--- src/rtl/seg_pkg.sv ---
// Shared constants and types for the BCD converter and the seven-segment display driver.
package seg_pkg;
  localparam int          BCD_DIGITS = 4;
  localparam int          BCD_W      = 16;
  localparam int          BCD_MAX    = 9999;
  localparam logic [15:0] BCD_SAT    = 16'h9999;

  typedef enum logic {IDLE, SHIFT} state_e;
endpackage

--- src/rtl/bcd_digit_adj.sv ---
// Double-dabble digit correction: add 3 when the nibble is 5 or more.
module bcd_digit_adj (
  input  logic [3:0] d_i,
  output logic [3:0] d_o
);
  // Result is truncated to 4 bits; it only wraps for saturated inputs.
  assign d_o = (d_i >= 4'd5) ? d_i + 4'd3 : d_i;
endmodule

--- src/rtl/bin_to_bcd_seq.sv ---
// Iterative binary to 4-digit BCD converter, saturating at 9999.
module bin_to_bcd_seq
  import seg_pkg::*;
#(
  parameter int BIN_W = 14
) (
  input  logic             clk,
  input  logic             rst_n,
  input  logic [BIN_W-1:0] bin_in,
  input  logic             start,
  output logic             busy,
  output logic             done,
  output logic             overflow,
  output logic [BCD_W-1:0] bcd_out
);
  localparam int SR_W  = BCD_W + BIN_W;
  localparam int CNT_W = (BIN_W > 1) ? $clog2(BIN_W) : 1;

  state_e             state_q, state_d;
  logic [SR_W-1:0]    sr_q, sr_d;
  logic [CNT_W-1:0]   cnt_q, cnt_d;
  logic               ovf_pend_q, ovf_pend_d;
  logic [BCD_W-1:0]   bcd_q, bcd_d;
  logic               ovf_q, ovf_d;
  logic               done_q, done_d;

  logic [BCD_W-1:0]   bcd_adj;
  logic [SR_W-1:0]    sr_adj, sr_shift;
  logic               in_ovf;

  // One corrector per BCD digit, acting on the upper field of the shift register.
  for (genvar g = 0; g < BCD_DIGITS; g++) begin : g_adj
    bcd_digit_adj u_adj (
      .d_i (sr_q[BIN_W + 4*g +: 4]),
      .d_o (bcd_adj[4*g +: 4])
    );
  end

  assign sr_adj   = {bcd_adj, sr_q[BIN_W-1:0]};
  assign sr_shift = {sr_adj[SR_W-2:0], 1'b0};

  // Narrow inputs cannot exceed 9999, so the comparator is only built at full width.
  if (BIN_W >= 14) begin : g_ovf
    assign in_ovf = (32'(bin_in) > 32'(BCD_MAX));
  end else begin : g_no_ovf
    assign in_ovf = 1'b0;
  end

  // Next-state logic: accept in IDLE, iterate in SHIFT, publish on the final shift.
  always_comb begin
    state_d    = state_q;
    sr_d       = sr_q;
    cnt_d      = cnt_q;
    ovf_pend_d = ovf_pend_q;
    bcd_d      = bcd_q;
    ovf_d      = ovf_q;
    done_d     = 1'b0;
    case (state_q)
      IDLE: begin
        if (start) begin
          state_d    = SHIFT;
          sr_d       = {{BCD_W{1'b0}}, bin_in};
          cnt_d      = CNT_W'(BIN_W - 1);
          ovf_pend_d = in_ovf;
        end
      end
      SHIFT: begin
        sr_d  = sr_shift;
        cnt_d = cnt_q - CNT_W'(1);
        if (cnt_q == '0) begin
          state_d = IDLE;
          bcd_d   = ovf_pend_q ? BCD_SAT : sr_shift[BIN_W +: BCD_W];
          ovf_d   = ovf_pend_q;
          done_d  = 1'b1;
        end
      end
      default: state_d = IDLE;
    endcase
  end

  // State register; reset clears everything including any result in flight.
  always_ff @(posedge clk or negedge rst_n) begin
    if (!rst_n) begin
      state_q    <= IDLE;
      sr_q       <= '0;
      cnt_q      <= '0;
      ovf_pend_q <= 1'b0;
      bcd_q      <= '0;
      ovf_q      <= 1'b0;
      done_q     <= 1'b0;
    end else begin
      state_q    <= state_d;
      sr_q       <= sr_d;
      cnt_q      <= cnt_d;
      ovf_pend_q <= ovf_pend_d;
      bcd_q      <= bcd_d;
      ovf_q      <= ovf_d;
      done_q     <= done_d;
    end
  end

  assign busy     = (state_q == SHIFT);
  assign done     = done_q;
  assign overflow = ovf_q;
  assign bcd_out  = bcd_q;
endmodule

--- config.mk ---
export PLATFORM = ihp-sg13g2
export DESIGN_NAME = bin_to_bcd_seq
export DESIGN_NICKNAME = d
export VERILOG_FILES = /design/src/rtl/seg_pkg.sv /design/src/rtl/bcd_digit_adj.sv /design/src/rtl/bin_to_bcd_seq.sv
export SDC_FILE = /design/constraint.sdc
export NUM_CORES = 1
export LEC_CHECK = 0
export ABC_CLOCK_PERIOD_IN_PS = 1300
export BUFFER_PORTS_ARGS = -buffer_cell sg13g2_buf_2
export CELL_PAD_IN_SITES_DETAIL_PLACEMENT = 0
export CELL_PAD_IN_SITES_GLOBAL_PLACEMENT = 2
export CORE_UTILIZATION = 38
export DETAILED_ROUTE_END_ITERATION = 6
export PLACE_DENSITY = 0.92
export SYNTH_ARGS = -nofsm -noshare
export SYNTH_HDL_FRONTEND = slang
export SYNTH_SLANG_ARGS = --single-unit
--- constraint.sdc ---
create_clock -name clk -period 1.3 [get_ports clk]
set_clock_uncertainty 0.15 [all_clocks]
set_input_delay 0.065 -clock clk [delete_from_list [all_inputs] [get_ports clk]]
set_output_delay 0.065 -clock clk [all_outputs]
set_load 0.02 [all_outputs]
==> impl_results.html, run 1 <==
<table>
<tr><th>Metric</th><th>Value</th></tr>
<tr><th colspan="2">Clock tree</th></tr>
<tr><td>CTS sink cnt</td><td>54</td></tr>
<tr><td>Clock transition at path regs</td><td>0.05 ns</td></tr>
<tr><td>Clock Path Buffers</td><td>2</td></tr>
<tr><td>Clock tree from TritonCTS</td><td>built</td></tr>
<tr><td>Later-pin clock latency in the skew report</td><td>0.23 ns</td></tr>
<tr><td>Number of levels the H-tree was split into</td><td>3</td></tr>
<tr><td>CTS Root Cell</td><td>sg13g2_buf_4</td></tr>
<tr><td>TritonCTS Buffers</td><td>9</td></tr>
<tr><td>Post-CTS setup buffer count</td><td>0</td></tr>
<tr><th colspan="2">Synthesis</th></tr>
<tr><td>Mean area per synthesized cell</td><td>16.4 um2</td></tr>
<tr><td>Post-synth net total</td><td>303</td></tr>
<tr><td>Post-synthesis instance area</td><td>0.00470 mm2</td></tr>
<tr><td>Distinct cells, synth</td><td>25</td></tr>
<tr><td>Flop and latch count out of synthesis</td><td>54</td></tr>
<tr><td>Top post-synthesis cells by count</td><td>sg13g2_dfrbpq_1 (54), sg13g2_o21ai_1 (43), sg13g2_nand2_1 (35)</td></tr>
<tr><td>Most area-hungry cell type in the Yosys netlist</td><td>sg13g2_dfrbpq_1</td></tr>
<tr><td>Cell count after synthesis</td><td>286</td></tr>
<tr><td>Synth top area share</td><td>56.3%</td></tr>
<tr><td>Leading register cell type out of synthesis</td><td>sg13g2_dfrbpq_1</td></tr>
<tr><td>Top area cells in the synthesized netlist</td><td>sg13g2_dfrbpq_1 (56%), sg13g2_o21ai_1 (8.3%), sg13g2_nand2_1 (5.4%)</td></tr>
<tr><td>Number of warnings reported in the yosys synthesis log</td><td>1</td></tr>
<tr><td>Most repeated cell in the gate-level netlist after synthesis</td><td>sg13g2_dfrbpq_1</td></tr>
<tr><td>Sequential share of the synthesized area</td><td>56.3%</td></tr>
<tr><th colspan="2">STA</th></tr>
<tr><td>Achievable frequency</td><td>786 MHz</td></tr>
<tr><td>RSZ-0062 raised after global routing</td><td>false</td></tr>
<tr><td>Transition time at the pin with the least slew margin</td><td>0.223 ns</td></tr>
<tr><td>Fin. max-slew vios</td><td>0</td></tr>
<tr><td>Remaining max-slew budget at the tightest pin</td><td>91.1%</td></tr>
<tr><td>Number of hold-slack violations in the final timing report</td><td>0</td></tr>
<tr><td>Setup TNS</td><td>0 ns</td></tr>
<tr><td>Final period demand of the worst path</td><td>1.27 ns</td></tr>
<tr><td>Setup Viol. Count Final</td><td>0</td></tr>
<tr><td>Number of max-fanout violations in the final report</td><td>0</td></tr>
<tr><td>Portion of the clock cycle consumed by the worst path in the final layout</td><td>97.9%</td></tr>
<tr><th colspan="2">Floorplan</th></tr>
<tr><td>Number of top-level pins</td><td>36</td></tr>
<tr><td>Number of well taps</td><td>0</td></tr>
<tr><td>Die outline area</td><td>0.0214 mm2</td></tr>
<tr><td>Height of the chip</td><td>146 um</td></tr>
<tr><td>Starting utilization of the core area</td><td>38.7%</td></tr>
<tr><td>Core Footprint</td><td>0.0122 mm2</td></tr>
<tr><td>Placement Rows</td><td>29</td></tr>
<tr><td>Die W</td><td>146 um</td></tr>
<tr><th colspan="2">Worst setup path</th></tr>
<tr><td>Worst endpoint required time</td><td>1.25 ns</td></tr>
<tr><td>Critical Setup Path Class</td><td>in -&gt; reg</td></tr>
<tr><td>Crit. End Element</td><td>flop</td></tr>
<tr><td>Setup crit start kind</td><td>primary input</td></tr>
<tr><td>Worst endpoint data arrival time</td><td>1.23 ns</td></tr>
<tr><td>Maximum fanout count along the critical path</td><td>2</td></tr>
<tr><td>Number of cell instances on the worst register-to-register path</td><td>5</td></tr>
<tr><td>Destination of the worst register-to-register timing path</td><td>ovf_pend_q</td></tr>
<tr><td>R2r setup slk</td><td>0.06 ns</td></tr>
<tr><td>Reg-to-reg critical path startpoint</td><td>busy</td></tr>
<tr><th colspan="2">Placement</th></tr>
<tr><td>Half-perimeter wire length of the detailed placement result</td><td>6330 um</td></tr>
<tr><td>Input/output buffers</td><td>35</td></tr>
<tr><td>Routability congestion estimate from global placement</td><td>0.494</td></tr>
<tr><th colspan="2">Cells and area</th></tr>
<tr><td>Area growth, synth to finish</td><td>20.3%</td></tr>
<tr><td>Final #Nets</td><td>389</td></tr>
<tr><td>Share of cells above drive strength 1</td><td>15.1%</td></tr>
<tr><td>Antenna cells</td><td>0</td></tr>
<tr><th colspan="2">Hold path</th></tr>
<tr><td>Worst min-delay path category</td><td>reg -&gt; reg</td></tr>
<tr><td>Cell depth of the worst hold path</td><td>2</td></tr>
<tr><td>Launch instance of the worst min-delay path</td><td>bcd_out[1]</td></tr>
<tr><td>Endpoint of the worst hold-timing path</td><td>bcd_out[1]</td></tr>
<tr><th colspan="2">GRT</th></tr>
<tr><td>Vias in the first global route</td><td>2,175</td></tr>
<tr><td>Maximum number of pins on one net before global-route repair</td><td>9</td></tr>
<tr><td>Overflow left after global routing</td><td>0</td></tr>
<tr><td>Total global-route track usage</td><td>5.45%</td></tr>
<tr><td>First-pass GRT wire length</td><td>13,200 um</td></tr>
<tr><td>Number of antenna violations at the first check in global routing</td><td>0</td></tr>
<tr><th colspan="2">Flow run</th></tr>
<tr><td>Total of max-cap violations</td><td>0</td></tr>
<tr><th colspan="2">Routing</th></tr>
<tr><td>DRC</td><td>0</td></tr>
<tr><td>Routed length per instance</td><td>22.0 um</td></tr>
<tr><td>Routed vias/inst</td><td>5.80</td></tr>
<tr><td>DRT Pass-1 Iters</td><td>4</td></tr>
<tr><td>Routed Wire Length</td><td>8200 um</td></tr>
<tr><td>Vias post-DR</td><td>2,158</td></tr>
<tr><td>Antenna viol nets, final</td><td>0</td></tr>
<tr><td>DRC marker count from the first detailed-route iteration</td><td>115</td></tr>
<tr><th colspan="2">Power and ir drop</th></tr>
<tr><td>Power consumption</td><td>5.95 mW</td></tr>
<tr><td>Static leakage</td><td>433 nW</td></tr>
<tr><td>Power density of the placed cells</td><td>1050 mW/mm2</td></tr>
<tr><td>Worst voltage drop across the vdd grid</td><td>8010 uV</td></tr>
<tr><th colspan="2">Status</th></tr>
<tr><td>Outcome</td><td>finished clean</td></tr>
</table>
## per-stage QoR
step           std cells  utilization (%)  hold WS, ns  setup WS, ns  instance area [um2]
6_report             372             46.5        0.134        0.0271                 5660
4_1_cts              372             46.4        0.140        0.0295                 5640
3_3_place_gp         342             42.7       0.0990         0.200                 5190
5_1_grt              372             46.5        0.153       0.00213                 5660
3_5_place_dp         342             42.7       0.0990         0.154                 5190
2_1_floorplan        286                -       0.0120         0.263                 4700
## routing by layer
layer   routed length (um)  up-vias  global-route usage (%)
Metal5                   0        -                       0
Metal4                 120        0                       0
Metal3                3520       23                    8.31
Metal2                4550      949                    14.2
Metal1                   -     1186                       -
## sequential cells by signal (all words and copies together), names as in the netlist
signal      count
sr_q           30
bcd_out        16
cnt_q           4
busy            1
done            1
overflow        1
ovf_pend_q      1
## cell families (layout without fill, tap and decap cells)
kind of cell	after synthesis	in the layout	synth area share (%)
buffers and inverters	35	121	4.83
multiplexers	5	5	1.93
XOR/XNOR	5	5	1.54
AND/OR/NAND/NOR	101	101	18.0
flip-flops	54	54	56.3
AO/OA/AOI/OAI	86	86	17.4
## cell type report
class / instances / area (um2)
Inverter: 22 / 122
Fill cell: 732 / 6500
Multi-Input combinational cell: 197 / 1840
Timing Repair Buffer: 88 / 907
Sequential cell: 54 / 2650
Clock buffer: 9 / 131
Clock inverter: 2 / 10.9
## placed cells by master (no fill, tap or decap), drive strengths merged
master	count
buf	78
dfrbpq	54
o21ai	43
nand2	35
a21oi	26
inv	24
dlygate4sd3	19
nor2	18
and2	14
nand3	12
a22oi	12
nor2b	7
nor3	6
mux2	5
a21o	5
or2	3
xnor2	3
nand2b	3
xor2	2
and4	1
nand3b	1
nor4	1
## where the power goes
group | internal [mW] | switching (mW)
Combinational | 0.795 | 0.987
Sequential | 3.23 | 0.347
Clock | 0.260 | 0.333
## worst max-delay path, cell delays in order
cell                  delay (ns)
sg13g2_dlygate4sd3_1        0.35
sg13g2_buf_2                0.08
sg13g2_nand3_1              0.08
sg13g2_o21ai_1              0.12
sg13g2_nand3_1              0.09
sg13g2_dlygate4sd3_1        0.40
sg13g2_o21ai_1              0.04
## worst max path at each step
stage	startpoint	endpoint	slack [ns]
4_1_cts	start	ovf_pend_q	0.03
3_5_place_dp	cnt_q[0]	bcd_out[7]	0.15
3_3_place_gp	cnt_q[0]	bcd_out[3]	0.20
6_report	bin_in[8]	ovf_pend_q	0.03
2_1_floorplan	cnt_q[0]	bcd_out[14]	0.26
5_1_grt	busy	ovf_pend_q	0.002
## timing repair
action                     CTS  global route
setup endpoints to repair    0             1
resized for setup            0             3
hold endpoints to repair    19             0
hold buffers                19             0
(Power assumes the default switching activity.)
==> inputs of run 2 (changes only) <==
--- a/config.mk
+++ b/config.mk
@@ -11,6 +11,7 @@
 export CELL_PAD_IN_SITES_GLOBAL_PLACEMENT = 2
 export CORE_UTILIZATION = 38
 export DETAILED_ROUTE_END_ITERATION = 6
+export GPL_TIMING_DRIVEN = 0
 export PLACE_DENSITY = 0.92
 export SYNTH_ARGS = -nofsm -noshare
 export SYNTH_HDL_FRONTEND = slang
==> run 2 against run 1 <==
First-iteration DRC count is 3.5% higher. Utilization down 0.24 points. Total power rose by 1.6%. Die area did not move. Register-to-register slack better by 0.04 ns.
==> impl_results.html, run 2 (same netlist as run 1, synthesis figures left out) <==
<table>
<tr><th>Metric</th><th>Value</th></tr>
<tr><th colspan="2">Worst setup path</th></tr>
<tr><td>Worst endpoint required time</td><td>1.26 ns (about the same)</td></tr>
<tr><td>R2r setup slk</td><td>0.1 ns (+0.04 ns)</td></tr>
<tr><td>Number of cell instances on the worst register-to-register path</td><td>6 (+1)</td></tr>
<tr><td>Critical Setup Path Class</td><td>reg -&gt; reg</td></tr>
<tr><td>Crit. End Element</td><td>flop</td></tr>
<tr><td>Destination of the worst register-to-register timing path</td><td>sr_q[22]</td></tr>
<tr><td>Reg-to-reg critical path startpoint</td><td>busy</td></tr>
<tr><td>Worst endpoint data arrival time</td><td>1.17 ns (-0.06 ns)</td></tr>
<tr><td>Maximum fanout count along the critical path</td><td>8 (+6)</td></tr>
<tr><td>Setup crit start kind</td><td>flop</td></tr>
<tr><th colspan="2">STA</th></tr>
<tr><td>Setup TNS</td><td>0 ns (unchanged)</td></tr>
<tr><td>Portion of the clock cycle consumed by the worst path in the final layout</td><td>92.6% (-5.3 points)</td></tr>
<tr><td>Final period demand of the worst path</td><td>1.20 ns (-0.0691 ns)</td></tr>
<tr><td>Setup Viol. Count Final</td><td>0 (unchanged)</td></tr>
<tr><td>Transition time at the pin with the least slew margin</td><td>0.307 ns (+0.0839 ns)</td></tr>
<tr><td>Worst-case hold slack</td><td>0.0287 ns (-0.105 ns)</td></tr>
<tr><td>Fin. max-slew vios</td><td>0 (unchanged)</td></tr>
<tr><td>Number of max-fanout violations in the final report</td><td>0 (unchanged)</td></tr>
<tr><td>Remaining max-slew budget at the tightest pin</td><td>87.7% (-3.3 points)</td></tr>
<tr><td>Achievable frequency</td><td>831 MHz (+5.7%)</td></tr>
<tr><td>Number of hold-slack violations in the final timing report</td><td>0 (unchanged)</td></tr>
<tr><td>Final setup margin</td><td>0.0962 ns (+0.0691 ns)</td></tr>
<tr><th colspan="2">Placement</th></tr>
<tr><td>Input/output buffers</td><td>35 (unchanged)</td></tr>
<tr><td>Worst setup slack before clock tree synthesis</td><td>-0.0971 ns (-0.252 ns)</td></tr>
<tr><td>Routability congestion estimate from global placement</td><td>0.498 (+0.73%)</td></tr>
<tr><td>Half-perimeter wire length of the detailed placement result</td><td>7230 um (+14%)</td></tr>
<tr><th colspan="2">GRT</th></tr>
<tr><td>Vias in the first global route</td><td>2,411 (+11%)</td></tr>
<tr><td>Total global-route track usage</td><td>6.32% (+0.88 points)</td></tr>
<tr><td>Number of antenna violations at the first check in global routing</td><td>0 (unchanged)</td></tr>
<tr><td>Overflow left after global routing</td><td>0 (unchanged)</td></tr>
<tr><td>Maximum number of pins on one net before global-route repair</td><td>9 (unchanged)</td></tr>
<tr><td>First-pass GRT wire length</td><td>15,300 um (+16%)</td></tr>
<tr><th colspan="2">Routing</th></tr>
<tr><td>Vias post-DR</td><td>2,241 (+3.8%)</td></tr>
<tr><td>Antenna viol nets, final</td><td>0 (unchanged)</td></tr>
<tr><td>Routed length per instance</td><td>25.7 um (+17%)</td></tr>
<tr><td>DRC</td><td>0 (unchanged)</td></tr>
<tr><td>Routed vias/inst</td><td>6.04 (+4.1%)</td></tr>
<tr><td>DRC marker count from the first detailed-route iteration</td><td>119 (+3.5%)</td></tr>
<tr><td>Routed Wire Length</td><td>9550 um (+17%)</td></tr>
<tr><td>Detail Route Metal3 WL</td><td>4400 um (+25%)</td></tr>
<tr><td>Routed wire length on Metal4</td><td>106 um (-12%)</td></tr>
<tr><td>Routed length on Metal2</td><td>5040 um (+11%)</td></tr>
<tr><td>DRT Pass-1 Iters</td><td>4 (unchanged)</td></tr>
<tr><td>Uppermost routed layer</td><td>Metal4</td></tr>
<tr><th colspan="2">Clock tree</th></tr>
<tr><td>Number of levels the H-tree was split into</td><td>3 (unchanged)</td></tr>
<tr><td>Clock Path Buffers</td><td>2 (unchanged)</td></tr>
<tr><td>TritonCTS Buffers</td><td>9 (unchanged)</td></tr>
<tr><td>Clock tree from TritonCTS</td><td>built</td></tr>
<tr><td>CTS Root Cell</td><td>sg13g2_buf_4</td></tr>
<tr><td>Clock transition at path regs</td><td>0.05 ns (about the same)</td></tr>
<tr><td>CTS sink cnt</td><td>54 (unchanged)</td></tr>
<tr><td>Later-pin clock latency in the skew report</td><td>0.24 ns (about the same)</td></tr>
<tr><th colspan="2">Hold path</th></tr>
<tr><td>Launch instance of the worst min-delay path</td><td>start</td></tr>
<tr><td>Endpoint of the worst hold-timing path</td><td>sr_q[4]</td></tr>
<tr><td>Cell depth of the worst hold path</td><td>4 (+2)</td></tr>
<tr><td>Worst min-delay path category</td><td>in -&gt; reg</td></tr>
<tr><th colspan="2">Cells and area</th></tr>
<tr><td>Share of cells above drive strength 1</td><td>16.7% (+1.7 points)</td></tr>
<tr><td>Final #Nets</td><td>388 (-0.26%)</td></tr>
<tr><td>Antenna cells</td><td>0 (unchanged)</td></tr>
<tr><td>Most common library cell in the layout ignoring fill and taps</td><td>sg13g2_dfrbpq_1</td></tr>
<tr><td>Area growth, synth to finish</td><td>19.7%</td></tr>
<tr><td>Leading cell types in the layout, fill and taps excluded</td><td>sg13g2_dfrbpq_1 (53), sg13g2_buf_2 (44), sg13g2_o21ai_1 (43)</td></tr>
<tr><td>Register name with the most flops</td><td>sr_q</td></tr>
<tr><td>Largest register FFs</td><td>30 (unchanged)</td></tr>
<tr><th colspan="2">Floorplan</th></tr>
<tr><td>Height of the chip</td><td>146 um (unchanged)</td></tr>
<tr><td>Number of top-level pins</td><td>36 (unchanged)</td></tr>
<tr><td>Die outline area</td><td>0.0214 mm2 (unchanged)</td></tr>
<tr><td>Placement Rows</td><td>29 (unchanged)</td></tr>
<tr><td>Die W</td><td>146 um (unchanged)</td></tr>
<tr><td>Core Footprint</td><td>0.0122 mm2 (unchanged)</td></tr>
<tr><td>Number of well taps</td><td>0 (unchanged)</td></tr>
<tr><td>Starting utilization of the core area</td><td>38.7% (unchanged)</td></tr>
<tr><th colspan="2">Status</th></tr>
<tr><td>Outcome</td><td>finished clean</td></tr>
<tr><th colspan="2">Flow run</th></tr>
<tr><td>Total of max-cap violations</td><td>0 (unchanged)</td></tr>
<tr><th colspan="2">Power and ir drop</th></tr>
<tr><td>Static leakage</td><td>432 nW (-0.23%)</td></tr>
<tr><td>Worst voltage drop across the vdd grid</td><td>10,700 uV (+34%)</td></tr>
<tr><td>Power density of the placed cells</td><td>1080 mW/mm2 (+2.2%)</td></tr>
</table>
[run 2: worst max-delay path by stage]
stage | start | end | slack, ns
CTS | cnt_q[0] | bcd_out[0] | 0.02
global placement | cnt_q[0] | bcd_out[0] | 0.08
finish | busy | sr_q[22] | 0.1
global route | cnt_q[1] | bcd_out[0] | -0.0007
floorplan | cnt_q[0] | bcd_out[14] | 0.26
detailed placement | cnt_q[0] | bcd_out[0] | -0.1
[run 2: timing repair]
action / CTS / global route
gates cloned: 0 / 0
pin swaps: 0 / 3
setup endpoints to repair: 26 / 34
hold buffers: 16 / 0
setup buffers: 0 / 1
hold endpoints to repair: 16 / 0
gates resized for setup: 7 / 7
[run 2: power by group]
part / total [mW] / internal [mW] / switching [mW]
Clock: 0.613 / 0.260 / 0.353
Sequential: 3.59 / 3.23 / 0.359
Combinational: 1.85 / 0.808 / 1.04
Total: 6.05 / 4.30 / 1.75
[run 2: cell type report]
cell class                 count  area, um2
fill                         756       6530
sequential                    54       2650
multi-input combinational    197       1850
timing repair buffer          74        762
clock buffer                   9        131
inverter                      22        120
buffer                        13        107
clock inverter                 2       10.9
[run 2: routing by layer]
layer / GRT usage [%] / vias up
Metal1: - / 1183
Metal2: 16.0 / 1029
Metal3: 9.93 / 29
Metal4: 0.0648 / 0
Metal5: 0 / -
[run 2: worst max-delay path, stage by stage, from the launching register on]
cell             delay, ns
sg13g2_dfrbpq_2       0.22
sg13g2_inv_1          0.09
sg13g2_buf_2          0.16
sg13g2_buf_1          0.15
sg13g2_buf_2          0.16
sg13g2_nand3_1        0.10
sg13g2_o21ai_1        0.05
[run 2: metrics by stage]
step | power, mW | std cells | utilization [%] | instance area (um2)
after floorplan | 4.73 | 286 | - | 4700
after global placement | 5.28 | 321 | 41.3 | 5020
after detailed placement | 5.41 | 344 | 42.6 | 5180
after CTS | 6.06 | 371 | 46.1 | 5600
after global routing | 6.41 | 371 | 46.3 | 5630
final | 6.05 | 371 | 46.3 | 5630
==> inputs of run 3 (changes only) <==
--- a/config.mk
+++ b/config.mk
@@ -6,7 +6,7 @@
 export NUM_CORES = 1
 export LEC_CHECK = 0
 export ABC_CLOCK_PERIOD_IN_PS = 1300
-export BUFFER_PORTS_ARGS = -buffer_cell sg13g2_buf_2
+export BUFFER_PORTS_ARGS = -buffer_cell sg13g2_buf_4
 export CELL_PAD_IN_SITES_DETAIL_PLACEMENT = 0
 export CELL_PAD_IN_SITES_GLOBAL_PLACEMENT = 2
 export CORE_UTILIZATION = 38
==> run 3 against run 2 <==
First-iteration DRC count up 16%. Total power up 1.9%. Die area unchanged. Fmax up 1.4%. Critical endpoint is now sr_q[15]. Largest cell class unchanged. Highest routed layer unchanged.
==> impl_results.html, run 3 (same netlist as run 1, synthesis figures left out) <==
<table>
<tr><th>Metric</th><th>Value</th></tr>
<tr><th colspan="2">STA</th></tr>
<tr><td>Fin. max-slew vios</td><td>0 (unchanged)</td></tr>
<tr><td>Transition time at the pin with the least slew margin</td><td>0.304 ns (-0.00340 ns)</td></tr>
<tr><td>Number of max-fanout violations in the final report</td><td>0 (unchanged)</td></tr>
<tr><td>RSZ-0062 raised after global routing</td><td>false</td></tr>
<tr><td>Setup Viol. Count Final</td><td>0 (unchanged)</td></tr>
<tr><td>Number of hold-slack violations in the final timing report</td><td>0 (unchanged)</td></tr>
<tr><td>Remaining max-slew budget at the tightest pin</td><td>87.9% (+0.14 points)</td></tr>
<tr><td>Final setup margin</td><td>0.112 ns (+0.0162 ns)</td></tr>
<tr><td>Final period demand of the worst path</td><td>1.19 ns (-0.0162 ns)</td></tr>
<tr><td>Achievable frequency</td><td>842 MHz (+1.4%)</td></tr>
<tr><td>Portion of the clock cycle consumed by the worst path in the final layout</td><td>91.4% (-1.2 points)</td></tr>
<tr><th colspan="2">Cells and area</th></tr>
<tr><td>Final #Nets</td><td>388 (unchanged)</td></tr>
<tr><td>Most common library cell in the layout ignoring fill and taps</td><td>sg13g2_dfrbpq_1</td></tr>
<tr><td>Area growth, synth to finish</td><td>23.4%</td></tr>
<tr><td>Fill cell total of the finished layout</td><td>716 (-5.3%)</td></tr>
<tr><td>Share of cells above drive strength 1</td><td>16.2% (-0.54 points)</td></tr>
<tr><td>Antenna cells</td><td>0 (unchanged)</td></tr>
<tr><td>Register name with the most flops</td><td>sr_q</td></tr>
<tr><td>Utilization after layout</td><td>47.7% (+1.4 points)</td></tr>
<tr><td>Largest register FFs</td><td>30 (unchanged)</td></tr>
<tr><td>Leading cell types in the layout, fill and taps excluded</td><td>sg13g2_dfrbpq_1 (53), sg13g2_buf_4 (46), sg13g2_o21ai_1 (43)</td></tr>
<tr><th colspan="2">Worst setup path</th></tr>
<tr><td>Crit. End Element</td><td>flop</td></tr>
<tr><td>Worst endpoint data arrival time</td><td>1.15 ns (-0.02 ns)</td></tr>
<tr><td>Setup crit start kind</td><td>flop</td></tr>
<tr><td>Worst endpoint required time</td><td>1.26 ns (about the same)</td></tr>
<tr><td>Start point of the critical path</td><td>busy</td></tr>
<tr><td>Maximum fanout count along the critical path</td><td>8 (unchanged)</td></tr>
<tr><td>Reg-to-reg critical path startpoint</td><td>busy</td></tr>
<tr><td>Critical Setup Path Class</td><td>reg -&gt; reg</td></tr>
<tr><th colspan="2">Clock tree</th></tr>
<tr><td>Clock tree from TritonCTS</td><td>built</td></tr>
<tr><td>CTS sink cnt</td><td>54 (unchanged)</td></tr>
<tr><td>Later-pin clock latency in the skew report</td><td>0.24 ns (about the same)</td></tr>
<tr><td>Clock Path Buffers</td><td>2 (unchanged)</td></tr>
<tr><td>TritonCTS Buffers</td><td>9 (unchanged)</td></tr>
<tr><td>Number of levels the H-tree was split into</td><td>3 (unchanged)</td></tr>
<tr><td>Clock transition at path regs</td><td>0.05 ns (about the same)</td></tr>
<tr><td>CTS Root Cell</td><td>sg13g2_buf_4</td></tr>
<tr><th colspan="2">Placement</th></tr>
<tr><td>Half-perimeter wire length of the detailed placement result</td><td>7180 um (-0.65%)</td></tr>
<tr><td>Routability congestion estimate from global placement</td><td>0.494 (-0.82%)</td></tr>
<tr><td>Input/output buffers</td><td>35 (unchanged)</td></tr>
<tr><td>Worst setup slack before clock tree synthesis</td><td>-0.0972 ns (-0.00000770 ns)</td></tr>
<tr><th colspan="2">Floorplan</th></tr>
<tr><td>Height of the chip</td><td>146 um (unchanged)</td></tr>
<tr><td>Number of top-level pins</td><td>36 (unchanged)</td></tr>
<tr><td>Die outline area</td><td>0.0214 mm2 (unchanged)</td></tr>
<tr><td>Starting utilization of the core area</td><td>38.7% (unchanged)</td></tr>
<tr><td>Placement Rows</td><td>29 (unchanged)</td></tr>
<tr><td>Die W</td><td>146 um (unchanged)</td></tr>
<tr><td>Number of well taps</td><td>0 (unchanged)</td></tr>
<tr><td>Core Footprint</td><td>0.0122 mm2 (unchanged)</td></tr>
<tr><th colspan="2">Power and ir drop</th></tr>
<tr><td>Switching Fraction</td><td>28.5% (-0.43 points)</td></tr>
<tr><td>Net switching power</td><td>1.76 mW (+0.37%)</td></tr>
<tr><td>Power density of the placed cells</td><td>1060 mW/mm2 (-1.1%)</td></tr>
<tr><td>Internal Power</td><td>4.41 mW (+2.5%)</td></tr>
<tr><td>Share of power burned in combinational logic</td><td>31.6% (+1.0 points)</td></tr>
<tr><td>Worst voltage drop across the vdd grid</td><td>14,000 uV (+31%)</td></tr>
<tr><td>Static leakage</td><td>430 nW (-0.25%)</td></tr>
<tr><td>Share of total power in the clock network</td><td>10.0% (about the same)</td></tr>
<tr><td>Sequential power share</td><td>58.4% (-0.9 points)</td></tr>
<tr><th colspan="2">Routing</th></tr>
<tr><td>Antenna viol nets, final</td><td>0 (unchanged)</td></tr>
<tr><td>Routed Wire Length</td><td>9370 um (-1.9%)</td></tr>
<tr><td>Routed length per instance</td><td>25.3 um (-1.9%)</td></tr>
<tr><td>DRC</td><td>0 (unchanged)</td></tr>
<tr><td>Vias post-DR</td><td>2,229 (-0.54%)</td></tr>
<tr><td>Routed vias/inst</td><td>6.01 (-0.54%)</td></tr>
<tr><td>DRT Pass-1 Iters</td><td>4 (unchanged)</td></tr>
<tr><td>DRC marker count from the first detailed-route iteration</td><td>138 (+16%)</td></tr>
<tr><th colspan="2">GRT</th></tr>
<tr><td>Vias in the first global route</td><td>2,397 (-0.58%)</td></tr>
<tr><td>Total global-route track usage</td><td>6.31% (-0.014 points)</td></tr>
<tr><td>Overflow left after global routing</td><td>0 (unchanged)</td></tr>
<tr><td>Number of antenna violations at the first check in global routing</td><td>0 (unchanged)</td></tr>
<tr><td>First-pass GRT wire length</td><td>15,400 um (+0.47%)</td></tr>
<tr><td>Maximum number of pins on one net before global-route repair</td><td>9 (unchanged)</td></tr>
<tr><th colspan="2">Hold path</th></tr>
<tr><td>Worst min-delay path category</td><td>in -&gt; reg</td></tr>
<tr><td>Launch instance of the worst min-delay path</td><td>start</td></tr>
<tr><th colspan="2">Status</th></tr>
<tr><td>Outcome</td><td>finished clean</td></tr>
<tr><th colspan="2">Flow run</th></tr>
<tr><td>Total of max-cap violations</td><td>0 (unchanged)</td></tr>
</table>
## run 3: final cells by class
type	instances	area, um2	share of cell area (%)
clock buffers	9	131	2.25
flip-flops and latches	54	2650	45.7
inverters	22	120	2.07
plain buffers	13	109	1.88
clock inverters	2	10.9	0.188
multi-input cells	197	1830	31.6
repair buffers	74	945	16.3
## run 3: worst paths after layout
check	cells after the start	slack, ns	to
worst max-delay path	6	0.11	sr_q[15]
worst min-delay path	4	0.01	sr_q[4]
worst max register to register	6	0.11	sr_q[15]
worst min register to register	2	0.14	bcd_out[9]
max in group asynchronous	4	0.46	sr_q[25]
min in group asynchronous	3	0.22	sr_q[22]
## run 3: worst max-delay path, cell delays in order, from the launching register on
cell             delay [ns]
sg13g2_dfrbpq_2        0.23
sg13g2_buf_2           0.11
sg13g2_buf_2           0.13
sg13g2_buf_1           0.16
sg13g2_buf_2           0.16
sg13g2_o21ai_1         0.07
sg13g2_o21ai_1         0.05
## run 3: timing repair
item / CTS / global route
pin swaps: 0 / 2
hold buffers: 16 / 0
hold endpoints to repair: 16 / 0
resized for setup: 5 / 6
endpoints found under the setup margin: 22 / 37
setup buffers: 0 / 1
## run 3: per-stage QoR
step | area [um2] | cells | power [mW] | TNS, ns | hold WS (ns)
CTS | 5790 | 371 | 6.18 | 0 | 0.0151
detailed placement | 5370 | 344 | 5.52 | -0.792 | 0.0930
global placement | 5210 | 321 | 5.41 | 0 | 0.0890
finish | 5800 | 371 | 6.16 | 0 | 0.0114
global route | 5800 | 371 | 6.54 | 0 | 0.0209
floorplan | 4700 | 286 | 4.73 | 0 | 0.0120
## run 3: per-layer routing
metal   global-route usage, %  vias up  wire length [um]
Metal1                      -     1184                 -
Metal3                   10.1       17              4280
Metal5                      0        -                 0
Metal2                   15.8     1028              5010
Metal4                      0        0                81
## run 3: power by group through the flow
stage                     sequential [mW]  clock [mW]  combinational, mW
after floorplan                      3.67           0               1.07
after global placement               3.61           0               1.80
after detailed placement             3.62           0               1.90
after CTS                            3.60       0.627               1.95
after global routing                 3.67       0.689               2.18
final                                3.60       0.618               1.95
